--- config.mk ---
export PLATFORM = ihp-sg13g2
export DESIGN_NAME = audio_i2s_tx
export DESIGN_NICKNAME = d
export VERILOG_FILES = /design/src/rtl/audio_i2s_tx.sv
export SDC_FILE = /design/constraint.sdc
export NUM_CORES = 1
export LEC_CHECK = 0
export ABC_AREA = 1
export BUFFER_PORTS_ARGS = -buffer_cell sg13g2_buf_2
export CAP_MARGIN = 20
export CORE_ASPECT_RATIO = 2
export CORE_MARGIN = 30
export CORE_UTILIZATION = 40
export CTS_CLUSTER_SIZE = 6
export DETAILED_ROUTE_END_ITERATION = 8
export PLACE_DENSITY_LB_ADDON = 0.15
export SYNTH_ARGS = -nofsm -noshare
export SYNTH_HDL_FRONTEND = slang
export SYNTH_SLANG_ARGS = --single-unit
--- constraint.sdc ---
create_clock -name clk_i -period 4.2 [get_ports clk_i]
set_input_delay 0 -clock clk_i [delete_from_list [all_inputs] [get_ports clk_i]]
set_output_delay 0 -clock clk_i [all_outputs]
set_load 0.01 [all_outputs]
--- src/rtl/audio_i2s_tx.sv ---
`default_nettype none
// ============================================================================
//  Module   : audio_i2s_tx
//  Purpose  : I2S master transmitter. Accepts stereo PCM frames through a
//             valid/ready handshake into a one-frame holding buffer, and
//             serialises the active frame as BCLK / LRCK / SDATA with the
//             standard one-bit I2S data delay in 32-bit slots.
//  Revision : 1.0  initial release
// ============================================================================
module audio_i2s_tx #(
  parameter int BCLK_DIV    = 8,   // clk_i cycles per BCLK period, even, >= 4
  parameter int SAMPLE_BITS = 24,  // PCM bits per channel, <= 32
  parameter int UNDERRUN_W  = 16   // width of the saturating underrun counter
) (
  input  logic                   clk_i,
  input  logic                   reset_i,
  input  logic                   enable_i,
  input  logic [SAMPLE_BITS-1:0] sample_left_i,
  input  logic [SAMPLE_BITS-1:0] sample_right_i,
  input  logic                   sample_valid_i,
  output logic                   sample_ready_o,
  output logic                   i2s_bclk_o,
  output logic                   i2s_lrck_o,
  output logic                   i2s_sdata_o,
  output logic                   frame_start_o,
  output logic                   underrun_o,
  output logic [UNDERRUN_W-1:0]  underrun_count_o
);

  // Divider counter geometry. BCLK_DIV >= 4 guarantees at least two bits.
  localparam int                 c_div_w    = $clog2(BCLK_DIV);
  localparam logic [c_div_w-1:0] c_div_last = c_div_w'(BCLK_DIV - 1);
  localparam logic [c_div_w-1:0] c_div_half = c_div_w'(BCLK_DIV / 2);
  localparam logic [c_div_w-1:0] c_div_one  = c_div_w'(1);

  // --------------------------------------------------------------------------
  // State
  // --------------------------------------------------------------------------
  logic [c_div_w-1:0]     r_div_cnt;
  logic [5:0]             r_bit_cnt;

  logic                   r_buf_full;
  logic [SAMPLE_BITS-1:0] r_buf_left;
  logic [SAMPLE_BITS-1:0] r_buf_right;

  logic [SAMPLE_BITS-1:0] r_frame_left;
  logic [SAMPLE_BITS-1:0] r_frame_right;

  logic                   r_bclk;
  logic                   r_lrck;
  logic                   r_sdata;
  logic                   r_frame_start;
  logic                   r_underrun;
  logic [UNDERRUN_W-1:0]  r_underrun_count;

  // --------------------------------------------------------------------------
  // Combinational control
  // --------------------------------------------------------------------------
  logic                   w_ready;
  logic                   w_accept;
  logic                   w_div_wrap;
  logic                   w_load;

  logic [5:0]             w_k;       // bit_cnt - 1, wraps 0 -> 63
  logic                   w_ch;      // 0 = left slot, 1 = right slot
  logic [4:0]             w_p;       // bit position inside the 32-bit slot
  logic [SAMPLE_BITS-1:0] w_word;
  logic [31:0]            w_slot;    // sample left-justified in a 32-bit slot
  logic                   w_bclk;
  logic                   w_lrck;
  logic                   w_sdata;

  // Ready drops during reset so an upstream source never sees a handshake
  // that the reset is about to discard.
  assign w_ready    = ~r_buf_full & ~reset_i;
  assign w_accept   = sample_valid_i & w_ready;
  assign w_div_wrap = (r_div_cnt == c_div_last);

  // Frame boundary: the first enabled cycle of every 64-bit frame. Because
  // counters are held at 0 while disabled, the first cycle after enable_i
  // rises is always a load.
  assign w_load = enable_i & (r_div_cnt == '0) & (r_bit_cnt == 6'd0);

  // One-bit I2S delay: data for slot bit p appears during bit_cnt = p + 1.
  assign w_k    = r_bit_cnt - 6'd1;
  assign w_ch   = w_k[5];
  assign w_p    = w_k[4:0];
  assign w_word = w_ch ? r_frame_right : r_frame_left;

  // Place the sample MSB-first in the slot with zero padding below it.
  if (SAMPLE_BITS == 32) begin : g_slot_full
    assign w_slot = w_word;
  end else begin : g_slot_pad
    assign w_slot = {w_word, {(32 - SAMPLE_BITS){1'b0}}};
  end

  // ~w_p == 31 - w_p for a 5-bit index, i.e. MSB of the slot first.
  // bit_cnt = 0 carries the last padding bit of the previous right slot,
  // which is forced to 0 so a full 32-bit sample cannot leak the new frame.
  assign w_sdata = (r_bit_cnt != 6'd0) & w_slot[~w_p];
  assign w_bclk  = (r_div_cnt >= c_div_half);
  assign w_lrck  = r_bit_cnt[5];

  // --------------------------------------------------------------------------
  // Sequential logic
  // --------------------------------------------------------------------------

  // BCLK divider and bit counter; both parked at 0 while disabled.
  always_ff @(posedge clk_i) begin
    if (reset_i || !enable_i) begin
      r_div_cnt <= '0;
      r_bit_cnt <= 6'd0;
    end else if (w_div_wrap) begin
      r_div_cnt <= '0;
      r_bit_cnt <= r_bit_cnt + 6'd1;
    end else begin
      r_div_cnt <= r_div_cnt + c_div_one;
    end
  end

  // Holding buffer: filled by an accept, emptied by a frame load. An accept
  // can only happen while empty, so it never collides with a load that
  // drains a full buffer; an accept coinciding with an empty-buffer load
  // keeps its frame for the following load.
  always_ff @(posedge clk_i) begin
    if (reset_i) begin
      r_buf_full  <= 1'b0;
      r_buf_left  <= '0;
      r_buf_right <= '0;
    end else if (w_accept) begin
      r_buf_full  <= 1'b1;
      r_buf_left  <= sample_left_i;
      r_buf_right <= sample_right_i;
    end else if (w_load) begin
      r_buf_full  <= 1'b0;
    end
  end

  // Active frame register: takes the buffered frame at each load, or
  // silence if the buffer ran dry.
  always_ff @(posedge clk_i) begin
    if (reset_i) begin
      r_frame_left  <= '0;
      r_frame_right <= '0;
    end else if (w_load) begin
      r_frame_left  <= r_buf_full ? r_buf_left  : '0;
      r_frame_right <= r_buf_full ? r_buf_right : '0;
    end
  end

  // Frame-start / underrun pulses and the saturating underrun counter.
  always_ff @(posedge clk_i) begin
    if (reset_i) begin
      r_frame_start    <= 1'b0;
      r_underrun       <= 1'b0;
      r_underrun_count <= '0;
    end else begin
      r_frame_start <= w_load;
      r_underrun    <= w_load & ~r_buf_full;
      if (w_load && !r_buf_full && !(&r_underrun_count)) begin
        r_underrun_count <= r_underrun_count + 1'b1;
      end
    end
  end

  // Registered serial outputs, forced low while disabled.
  always_ff @(posedge clk_i) begin
    if (reset_i || !enable_i) begin
      r_bclk  <= 1'b0;
      r_lrck  <= 1'b0;
      r_sdata <= 1'b0;
    end else begin
      r_bclk  <= w_bclk;
      r_lrck  <= w_lrck;
      r_sdata <= w_sdata;
    end
  end

  // --------------------------------------------------------------------------
  // Outputs
  // --------------------------------------------------------------------------
  assign sample_ready_o   = w_ready;
  assign i2s_bclk_o       = r_bclk;
  assign i2s_lrck_o       = r_lrck;
  assign i2s_sdata_o      = r_sdata;
  assign frame_start_o    = r_frame_start;
  assign underrun_o       = r_underrun;
  assign underrun_count_o = r_underrun_count;

endmodule
`default_nettype wire

# After elaboration in Yosys (flattened, before gate mapping)
# Cells that the tools add are included.
# word_totals
register_bits	127
latchBits	0
ram_bits	0
romBits	0
inputBits	52
memories	0
# classes
n_addsub	4
n_mul	0
div_mod_pow	0
n_lt_le_gt_ge	2
eq_ne	1
shifts	0
mux	7
n_bitwise	9
reduce_logical	12
# op_table
operator	count
$mux 24	3
$add 16x1->16 const B	1
$reduce_and 16->1	1
$add 6x1->6 const B	1
$and 1x1->1	6
$logic_not 6->1	1
$lt 5x6->1 const B	1
$reduce_bool 6->1	1
$sub 6x1->6 const B	1
$bmux 1 s5	1
$not 5->5	1
$add 3x1->3 const B	1
$eq 3x3->1 const B	1
$ge 3x3->1 const B	1
$logic_not 1->1	3
$logic_not 3->1	1
$mux 1	3
$logic_and 1x1->1	2
$not 1->1	2
$reduce_bool 2->1	1
$reduce_or 2->1	1
$logic_or 1x1->1	1

# Depth between registers and ports, before layout
# Gate-level depths: netlist of run 1.
# depth
ltp_word	5
depth_mapped	12
depth_no_buf	11

# Worst setup path before layout of run 1
# Ideal clock, no wire load.
# synth_timing
path_kind	register to register
from	reg r_underrun_count[0], in the netlist underrun_count_o[0]
to	reg r_underrun_count[9], in the netlist underrun_count_o[9]
setup_time_ps	118
arrival_time_ps	1476
t_required_ps	4082
slack_ps	2607
stages_incl_launch_ff	13
synth_period_minus_slack_ps	1593
cell_sequence	dfrbpq_1 nand2_2 nor3_2 nand4_1 nor3_2 nand4_1 nor3_2 nand3_1 buf_4 nand2_2 inv_8 nor2_2 nor2_2
# synth_between
elab_chain_len	3
# synth_lines
item	line_no	text
from (decl)	54	logic [UNDERRUN_W-1:0] r_underrun_count;
from (signal assigned)	161	r_underrun_count <= r_underrun_count + 1'b1;
branches (longest 3 deep; another with $add 16x1->16)	--	
# Several ways; the timed one is not identified.
# A chain may end at the register's enable or synchronous reset.

# Worst setup path in the final report of run 1
# layout_timing
from	reg r_underrun_count[1], in the netlist underrun_count_o[1]
to	reg r_underrun_count[8], in the netlist underrun_count_o[8]
# Same word-level chain as after synthesis.

==> results of run 1 <==
==> worst paths after layout <==
| kind | from | end | slack [ns] | depth (start not counted) |
|---|---|---|---|---|
| setup reg to reg | underrun_count_o[1] | underrun_count_o[8] | 2.13 | 12 |
| setup / recovery | underrun_count_o[1] | underrun_count_o[8] | 2.13 | 12 |
| hold / removal | sample_valid_i | r_buf_right[6] | 0.11 | 4 |
| hold reg to reg | r_div_cnt[0] | r_div_cnt[0] | 0.28 | 1 |
==> registers in the layout, summed over array words and instances (netlist names) <==
| name | cells |
|---|---|
| frame_start_o | 1 |
| i2s_bclk_o | 1 |
| i2s_lrck_o | 1 |
| i2s_sdata_o | 1 |
| r_bit_cnt | 6 |
| r_buf_full | 1 |
| r_buf_left | 24 |
| r_buf_right | 24 |
| r_div_cnt | 3 |
| r_frame_left | 24 |
| r_frame_right | 24 |
| underrun_count_o | 16 |
| underrun_o | 1 |
==> where the power goes <==
| part | internal (uW) | switching, uW |
|---|---|---|
| Sequential | 1710 | 21.5 |
| Combinational | 83.0 | 104 |
| Clock | 1130 | 444 |
| Total | 2910 | 570 |
==> worst max-delay path: stages, from the launching register on <==
cell      delay (ns)
dfrbpq_1        0.23
nand2_2         0.10
nor3_2          0.16
nand4_1         0.26
nor3_2          0.17
nand4_1         0.23
nor3_2          0.13
nand3_1         0.13
buf_1           0.17
buf_1           0.19
nand3_1         0.08
nand2_2         0.06
nor2_2          0.05
==> cell usage after synthesis (all sizes together) <==
cell / instances / share of area
nand2: 90 / 0.063
a22oi: 14 / 0.014
xnor2: 11 / 0.015
nand3: 123 / 0.10
nand2b: 1 / 0.00083
inv: 73 / 0.038
nor2b: 2 / 0.0017
tiehi: 1 / 0.00066
nand3b: 2 / 0.0023
o21ai: 99 / 0.082
a221oi: 3 / 0.0040
and2: 3 / 0.0025
dfrbpq: 127 / 0.57
nor3: 10 / 0.010
nor2: 45 / 0.035
nand4: 5 / 0.0050
a21o: 1 / 0.0012
buf: 50 / 0.036
a21oi: 19 / 0.017
xor2: 1 / 0.0013
==> repair_timing <==
item,4_1_cts,5_1_grt
hold buffers,54,0
setup endpoints to repair,0,0
hold endpoints to repair,60,0
==> logic make-up after synthesis <==
| family | count (synthesis) | synth area share |
|---|---|---|
| AND/OR/NAND/NOR | 281 | 0.222 |
| AO/OA/AOI/OAI | 136 | 0.118 |
| flip-flops | 127 | 0.569 |
| buffers and inverters | 123 | 0.0737 |
| other | 1 | 0.000664 |
| XOR/XNOR | 12 | 0.0159 |
==> per-layer routing <==
layer / up-vias / global-route usage
Metal1: 2878 / -
Metal2: 2234 / 0.164
Metal3: 104 / 0.0801
Metal4: 0 / 0
Metal5: - / 0
==> layout make-up <==
| class | instances | area (sq um) |
|---|---|---|
| Clock buffer | 49 | 1500 |
| Fill cell | 1510 | 11900 |
| Sequential cell | 127 | 6220 |
| Timing Repair Buffer | 192 | 2020 |
| Multi-Input combinational cell | 429 | 3900 |
| Inverter | 73 | 412 |
| Tie cell | 127 | 922 |
| Clock inverter | 1 | 5.44 |
==> metrics by stage <==
step / setup slack (ns) / area [sq um] / power, uW / hold slack [ns]
global placement: 2.20 / 12600 / 1890 / 0.175
CTS: 2.12 / 15000 / 3510 / 0.0902
floorplan: 2.61 / 11900 / 1830 / 0.111
global route: 1.91 / 15000 / 3590 / 0.118
detailed placement: 2.14 / 12600 / 1890 / 0.176
finish: 2.13 / 15000 / 3490 / 0.113
==> layout by cell type (no fill, tap or decap), drive strengths merged <==
master       instances
xor2                 1
dfrbpq             127
a21o                 1
and2                 3
xnor2               11
o21ai               99
nand2b               1
a221oi               3
nand3b               2
buf                187
nand4                5
nor3                10
tiehi              127
inv                 74
dlygate4sd3         54
nand3              123
nor2                45
a22oi               14
nor2b                2
a21oi               19
nand2               90
==> metrics.csv, run 1 <==
stage,metric,value,unit
outcome,status,"complete, but fails checks",
outcome,failing checks,max-fanout violations,
sta,final setup TNS,0,ns
sta,Final Hold Vio Count,0,
sta,Final Skew,0.00686,ns
placed_design,Cells after DPL,894,
setup_path,Worst Path Arrival,2.31,ns
placed_design,HPWL Detailed,16700,um
clock_network,clk buf depth,3,
detailed_routing,drt pass-1 iters,4,
final_layout,final core utilization,0.557,
detailed_routing,Metal4 WL,696,um
sta,Slew HR,0.871,
clock_network,Clock Sinks,127,
pwr,Static Leak,0.836,uW
grt,largest net degree at the start of global routing,17,
setup_path,critical path launch point type,flop,
clock_network,CTS root buf,buf_8,
setup_path,critical path class,reg -> reg,
grt,total gr overflow,0,
detailed_routing,drt drc,0,
synthesis,YS warnings,1,
die,num ports,74,
setup_path,critical path endpoint category,flop,
clock_network,CTS H-Tree Depth,5,
detailed_routing,post-route ant nets,0,
clock_network,CTS tree,done,
die,# rows,61,
synthesis,flop and latch count out of synthesis,127,
placed_design,input/output buffers,73,
final_layout,fraction of final layout cells sized beyond drive strength 1,0.155,
detailed_routing,First DRT Iteration DRCs,284,
clock_network,clock buffer count from CTS,49,
die,Initial Util,0.407,
sta,maximum clock rate,0.484,GHz
clock_network,Clock Latency Late Sink,0.36,ns
sta,max-fanout violation count,1,
placed_design,Routability Congestion,0.493,
clock_network,number of setup buffers added after CTS,0,
grt,Total Routing Usage GR,0.0587,
sta,RSZ-0062 raised after global routing,false,
detailed_routing,"wirelength, routed",22000,um
grt,initial antenna violation count,0,
synthesis,Synth Instances,680,
clock_network,CTS resizes,0,
detailed_routing,Via density,5.23,
synthesis,Post-Syn Area,10900,sq um
clock_network,"CTS clk-pin slew, worst paths",0.02,ns
grt,number of global-route vias before repair,5437,
die,Die Wd,177,um
final_layout,Nets,1051,
detailed_routing,Metal2 wire length,13000,um
hold_path,HP Class,in -> reg,
detailed_routing,Max Used Layer,Metal4,
synthesis,Mean Syn Cell Area,16.1,sq um
detailed_routing,routed wire length on Metal3,8300,um
die,Tap Cells,0,
sta,worst slew pin tran,0.323,ns
pwr,PwrDens,233,nW/um^2
setup_path,"Max FO, Critical Path",8,
final_layout,n_diodes,0,
detailed_routing,total vias in the final route,5216,
sta,Max Slew Vio Count,0,
final_layout,post-route insts no fill,998,
die,core area,26900,sq um
pwr,Peak VDD IR,3.25,mV
job,Max-cap violations,0,
synthesis,post-synth cell types,29,
grt,global-route wire length before repair,35100,um
sta,final period utilization,0.492,
sta,final setup fails,0,
synthesis,register area share after synthesis,0.569,
final_layout,Area Overhead vs Synth,37.0,%
die,Die ar.,52000,sq um
setup_path,Worst EP required,4.44,ns
sta,post-layout minimum cycle time,2.07,ns
die,Die Y,294,um
detailed_routing,post-DR wirelength/cell,22.1,um
(Power assumes the default switching activity.)
==> inputs of run 2 (changes only) <==
ABC_AREA = 0   (was 1)
clock period = 2.03 ns   (was 4.2 ns; I/O delays follow)
==> run 2 against run 1 <==
  * The run still ends with max-fanout violations unresolved
  * Final cell count down 5.5%
  * Sequential share of layout area down 0.26 points
  * Clock-buffer cell count stayed put
  * Non-clock buffer count increased by 4
  * Total power rose by 100%
  * Hold slack improved by 0.055 ns
  * Synthesized area up 1.5%
  * Maximum frequency rose by 24%
  * First-iteration DRC count down 27%
  * Critical path depth is 5 lower
  * Clock skew is 0.0019 ns higher
  * Design area rose by 0.63%
  * Critical path type unchanged
  * Critical endpoint is now underrun_count_o[6]
  * Highest routed layer unchanged
==> metrics.csv, run 2 <==
stage,metric,value,unit
sta,worst slew pin tran,0.370,ns
detailed_routing,drt drc,0,
placed_design,Routability Congestion,0.505,
synthesis,Synth area leader,dfrbpq_1,
setup_path,critical path launch point type,flop,
detailed_routing,total vias in the final route,4911,
detailed_routing,"wirelength, routed",20900,um
detailed_routing,Metal4 WL,297,um
final_layout,cell area after layout,15100,sq um
hold_path,HP Class,in -> reg,
sta,Final Skew,0.00871,ns
synthesis,register area share after synthesis,0.561,
clock_network,clk buf depth,3,
setup_path,critical path class,reg -> reg,
grt,Total Routing Usage GR,0.0555,
detailed_routing,Via density,5.21,
pwr,Peak VDD IR,10.4,mV
synthesis,leading post-synthesis cells by cell area,"dfrbpq_1 (56%), nand2_1 (6.9%), nand3_1 (4.7%), o21ai_1 (4.5%), a21oi_1 (4.2%)",
sta,Final Hold Vio Count,0,
sta,Max Slew Vio Count,0,
detailed_routing,post-route ant nets,0,
grt,total gr overflow,0,
detailed_routing,drt pass-1 iters,4,
outcome,failing checks,max-fanout violations,
sta,final period utilization,0.821,
final_layout,most frequent cells in the layout,"dfrbpq_1 (127), tiehi (127), nand2_1 (106)",
final_layout,n_diodes,0,
outcome,status,"complete, but fails checks",
die,Initial Util,0.404,
synthesis,top_reg_cell synth,dfrbpq_1,
pwr,PwrDens,471,nW/um^2
synthesis,post-synth cell types,33,
clock_network,CTS root buf,buf_8,
die,Die ar.,52500,sq um
clock_network,Clock Sinks,127,
die,Die Y,296,um
die,Die Wd,178,um
synthesis,most frequent cell after synthesis,dfrbpq_1,
sta,max-fanout violation count,1,
final_layout,Nets,996,
final_layout,Area Overhead vs Synth,35.9,%
setup_path,"Max FO, Critical Path",8,
synthesis,Post-Syn Area,11100,sq um
synthesis,post-synth top area share,0.561,
detailed_routing,First DRT Iteration DRCs,207,
final_layout,fraction of final layout cells sized beyond drive strength 1,0.139,
final_layout,Fill cells,1525,
placed_design,HPWL Detailed,15800,um
clock_network,Post-CTS Hold Buffers,55,
synthesis,Mean Syn Cell Area,17.7,sq um
setup_path,Worst EP required,2.26,ns
placed_design,input/output buffers,73,
setup_path,critical path endpoint category,flop,
sta,final setup TNS,0,ns
grt,largest net degree at the start of global routing,17,
die,Tap Cells,0,
pwr,Final Power,7100,uW
die,# rows,62,
grt,number of global-route vias before repair,5384,
sta,Slew HR,0.853,
die,num ports,74,
placed_design,Area after DPL,12700,sq um
sta,RSZ-0062 raised after global routing,false,
sta,final setup fails,0,
clock_network,"CTS clk-pin slew, worst paths",0.02,ns
detailed_routing,routed wire length on Metal3,8950,um
synthesis,flop and latch count out of synthesis,127,
sta,maximum clock rate,0.600,GHz
synthesis,Synth Instances,628,
grt,initial antenna violation count,0,
grt,global-route wire length before repair,33600,um
sta,post-layout minimum cycle time,1.67,ns
final_layout,Reg area,6220,sq um
clock_network,CTS H-Tree Depth,5,
clock_network,CTS tree,done,
setup_path,Worst Path Arrival,1.90,ns
clock_network,CTS resizes,0,
synthesis,most instantiated cells after synthesis,"dfrbpq_1 (127), nand2_1 (106), nand3_1 (57)",
detailed_routing,Metal2 wire length,11600,um
final_layout,multi-input logic area,4340,sq um
synthesis,YS warnings,1,
job,Max-cap violations,0,
clock_network,clock buffer count from CTS,49,
die,core area,27400,sq um
detailed_routing,post-DR wirelength/cell,22.1,um
clock_network,number of setup buffers added after CTS,0,
clock_network,Clock Latency Late Sink,0.37,ns
pwr,Static Leak,0.867,uW
[run 2: changes by cell type after synthesis, sizes merged, moves of 10 or more]
| cell | before | now |
|---|---|---|
| a21oi | 19 | 51 |
| nand2b | 1 | 51 |
| nand3 | 123 | 57 |
| xor2 | 1 | 13 |
| o21ai | 99 | 55 |
| mux4 | 0 | 10 |
| inv | 73 | 5 |
| nand2 | 90 | 106 |
| nor2 | 45 | 30 |
| a22oi | 14 | 2 |
[run 2: stage by stage]
step | hold WS (ns) | util | setup WS, ns | instances
2_1_floorplan | 0.0956 | - | 0.675 | 754
6_report | 0.168 | 0.549 | 0.364 | 943
3_5_place_dp | 0.164 | 0.462 | 0.322 | 838
4_1_cts | 0.146 | 0.549 | 0.324 | 943
5_1_grt | 0.149 | 0.549 | 0.197 | 943
3_3_place_gp | 0.161 | 0.462 | 0.398 | 838
[run 2: critical path, stage by stage, from the launching register on]
cell	delay, ns
dfrbpq_1	0.28
nor3_2	0.24
nand4_1	0.30
nor2_2	0.17
buf_1	0.20
nand4_1	0.15
xor2_1	0.12
nor2_1	0.07
[run 2: cell type report]
| type | instances | share of cell area |
|---|---|---|
| sequential | 127 | 0.413 |
| tie | 127 | 0.0611 |
| clock inverter | 1 | 0.000361 |
| multi-input combinational | 438 | 0.288 |
| inverter | 5 | 0.00181 |
| clock buffer | 49 | 0.0998 |
| timing repair buffer | 196 | 0.136 |
[run 2: final timing paths]
path	start	endpoint	slack, ns	depth (start not counted)
hold / removal	sample_right_i[12]	r_buf_right[12]	0.17	4
hold reg to reg	r_frame_left[0]	r_frame_left[0]	0.29	2
setup / recovery	r_bit_cnt[1]	underrun_count_o[6]	0.36	7
setup reg to reg	r_bit_cnt[1]	underrun_count_o[6]	0.36	7
[run 2: power by group]
part           total (uW)  internal, uW  switching, uW
clock                3240          2330            908
sequential           3530          3500           32.3
combinational         327           158            169
total                7100          5990           1110
[run 2: routing by layer]
layer / share of wire / global-route usage / up-vias
Metal5: 0 / 0 / -
Metal4: 0.014 / 0 / 0
Metal3: 0.43 / 0.0886 / 51
Metal2: 0.56 / 0.138 / 2111
Metal1: - / - / 2749
[run 2: cell families after synthesis]
logic type | Yosys count | synth area share
buffers and inverters | 62 | 0.0476
DFF | 127 | 0.561
and+or+nand+nor | 288 | 0.224
muxes | 17 | 0.0458
other | 1 | 0.000654
AOI/OAI and AO/OA | 112 | 0.0935
xor gates and xnor gates | 21 | 0.0275
==> inputs of run 3 (changes only) <==
clock period = 1.7 ns   (was 2.03 ns; I/O delays follow)
==> run 3 against run 2 <==
  * The flow still finishes with violations (max-fanout violations)
  * Final cell count grew 0.53%
  * Design area grew 0.23%
  * Global-route usage shrank 0.095 points
  * Clock skew shrank 0.0030 ns
==> metrics.csv, run 3 (same netlist as run 2, synthesis figures left out) <==
stage,metric,value,unit
outcome,status,"complete, but fails checks",
outcome,failing checks,max-fanout violations,
sta,final setup TNS,0,ns
final_layout,post-route insts no fill,948,
detailed_routing,drt drc,0,
clock_network,CTS root buf,buf_8,
setup_path,critical path launch point type,flop,
pwr,Peak VDD IR,11.3,mV
final_layout,most frequent cells in the layout,"dfrbpq_1 (127), tiehi (127), nand2_1 (106)",
setup_path,"Max FO, Critical Path",8,
hold_path,Hold Path Sink,r_buf_left[8],
placed_design,HPWL Detailed,15800,um
die,Die ar.,52500,sq um
pwr,Static Leak,0.867,uW
setup_path,R2R Path End,r_buf_full,
grt,largest net degree at the start of global routing,17,
detailed_routing,Via density,5.22,
clock_network,clock buffer count from CTS,49,
clock_network,CTS tree,done,
sta,post-layout minimum cycle time,1.51,ns
clock_network,Clock Latency Late Sink,0.36,ns
sta,RSZ-0062 raised after global routing,false,
final_layout,Nets,1001,
sta,Final Skew,0.00570,ns
grt,number of global-route vias before repair,5376,
setup_path,critical path class,reg -> reg,
setup_path,Reg2Reg Setup Slack,0.19,ns
job,Max-cap violations,0,
final_layout,n_diodes,0,
setup_path,critical path endpoint category,flop,
detailed_routing,total vias in the final route,4950,
die,Initial Util,0.404,
sta,Slew HR,0.865,
detailed_routing,"wirelength, routed",20600,um
setup_path,Worst Path Arrival,1.75,ns
setup_path,R2R cell count,7,
die,# rows,62,
grt,Total Routing Usage GR,0.0546,
grt,global-route wire length before repair,33100,um
clock_network,"CTS clk-pin slew, worst paths",0.02,ns
die,num ports,74,
sta,maximum clock rate,0.664,GHz
sta,final period utilization,0.886,
die,Tap Cells,0,
hold_path,HP Class,in -> reg,
die,Die Wd,178,um
hold_path,min-delay src,sample_left_i[8],
clock_network,CTS H-Tree Depth,5,
detailed_routing,First DRT Iteration DRCs,138,
placed_design,input/output buffers,73,
pwr,PwrDens,560,nW/um^2
sta,final setup fails,0,
setup_path,Worst EP required,1.94,ns
hold_path,hold depth,4,
final_layout,Area Overhead vs Synth,36.2,%
clock_network,Clock Sinks,127,
sta,Max Slew Vio Count,0,
sta,hold_ws,0.170,ns
sta,worst slew pin tran,0.338,ns
detailed_routing,post-route ant nets,0,
detailed_routing,post-DR wirelength/cell,21.7,um
clock_network,clk buf depth,3,
detailed_routing,drt pass-1 iters,4,
clock_network,number of setup buffers added after CTS,0,
sta,Final Hold Vio Count,0,
grt,initial antenna violation count,0,
final_layout,fraction of final layout cells sized beyond drive strength 1,0.142,
placed_design,Routability Congestion,0.506,
sta,max-fanout violation count,1,
die,Die Y,296,um
placed_design,Cells after DPL,845,
grt,total gr overflow,0,
setup_path,Critical R2R Launch,r_bit_cnt[3],
die,core area,27400,sq um
run 3: layout make-up:
| class | count | area, sq um |
|---|---|---|
| sequential | 127 | 6220 |
| timing repair buffer | 201 | 2080 |
| multi-input combinational | 438 | 4350 |
| inverter | 5 | 27.2 |
| fill | 1500 | 12300 |
| clock inverter | 1 | 5.44 |
| clock buffer | 49 | 1500 |
| tie | 127 | 922 |
run 3: how the worst max path moves through the flow:
stage | from | endpoint | slack (ns) | depth (start not counted)
after detailed placement | r_bit_cnt[3] | r_frame_right[16] | 0.16 | 7
after CTS | r_bit_cnt[3] | r_frame_right[16] | 0.14 | 7
final | r_bit_cnt[3] | r_buf_full | 0.19 | 7
after global routing | r_bit_cnt[3] | underrun_count_o[3] | 0.05 | 8
after global placement | r_bit_cnt[3] | underrun_count_o[3] | 0.19 | 8
after floorplan | r_bit_cnt[0] | underrun_count_o[14] | 0.35 | 9
run 3: stage by stage:
stage | util | cell area [sq um] | setup WS [ns] | total power, uW
2_1_floorplan | - | 12000 | 0.345 | 4440
3_3_place_gp | 0.464 | 12700 | 0.189 | 4560
3_5_place_dp | 0.464 | 12700 | 0.158 | 4560
4_1_cts | 0.550 | 15100 | 0.135 | 8520
5_1_grt | 0.551 | 15100 | 0.0453 | 8720
6_report | 0.551 | 15100 | 0.194 | 8470
run 3: repair_timing:
item | 4_1_cts | 5_1_grt
resized for setup | 0 | 1
endpoints found under the hold margin | 56 | 0
endpoints found under the setup margin | 0 | 6
hold buffers | 53 | 0
run 3: worst max-delay path, cell delays in order, from the launching register on:
cell	delay, ns
dfrbpq_1	0.24
nor4_2	0.18
nand4_1	0.16
buf_2	0.14
buf_1	0.15
nor2_1	0.09
nor3_1	0.04
dlygate4sd3_1	0.38
run 3: metal layers:
metal | GRT usage | vias up | wire, um
Metal1 | - | 2758 | -
Metal3 | 0.0886 | 39 | 9060
Metal4 | 0 | 0 | 220
Metal5 | 0 | - | 0
Metal2 | 0.134 | 2153 | 11300
run 3: power by group:
part / internal (uW) / switching (uW) / total (uW)
clock network: 2780 / 1080 / 3860
logic: 188 / 201 / 389
registers: 4180 / 38.7 / 4220
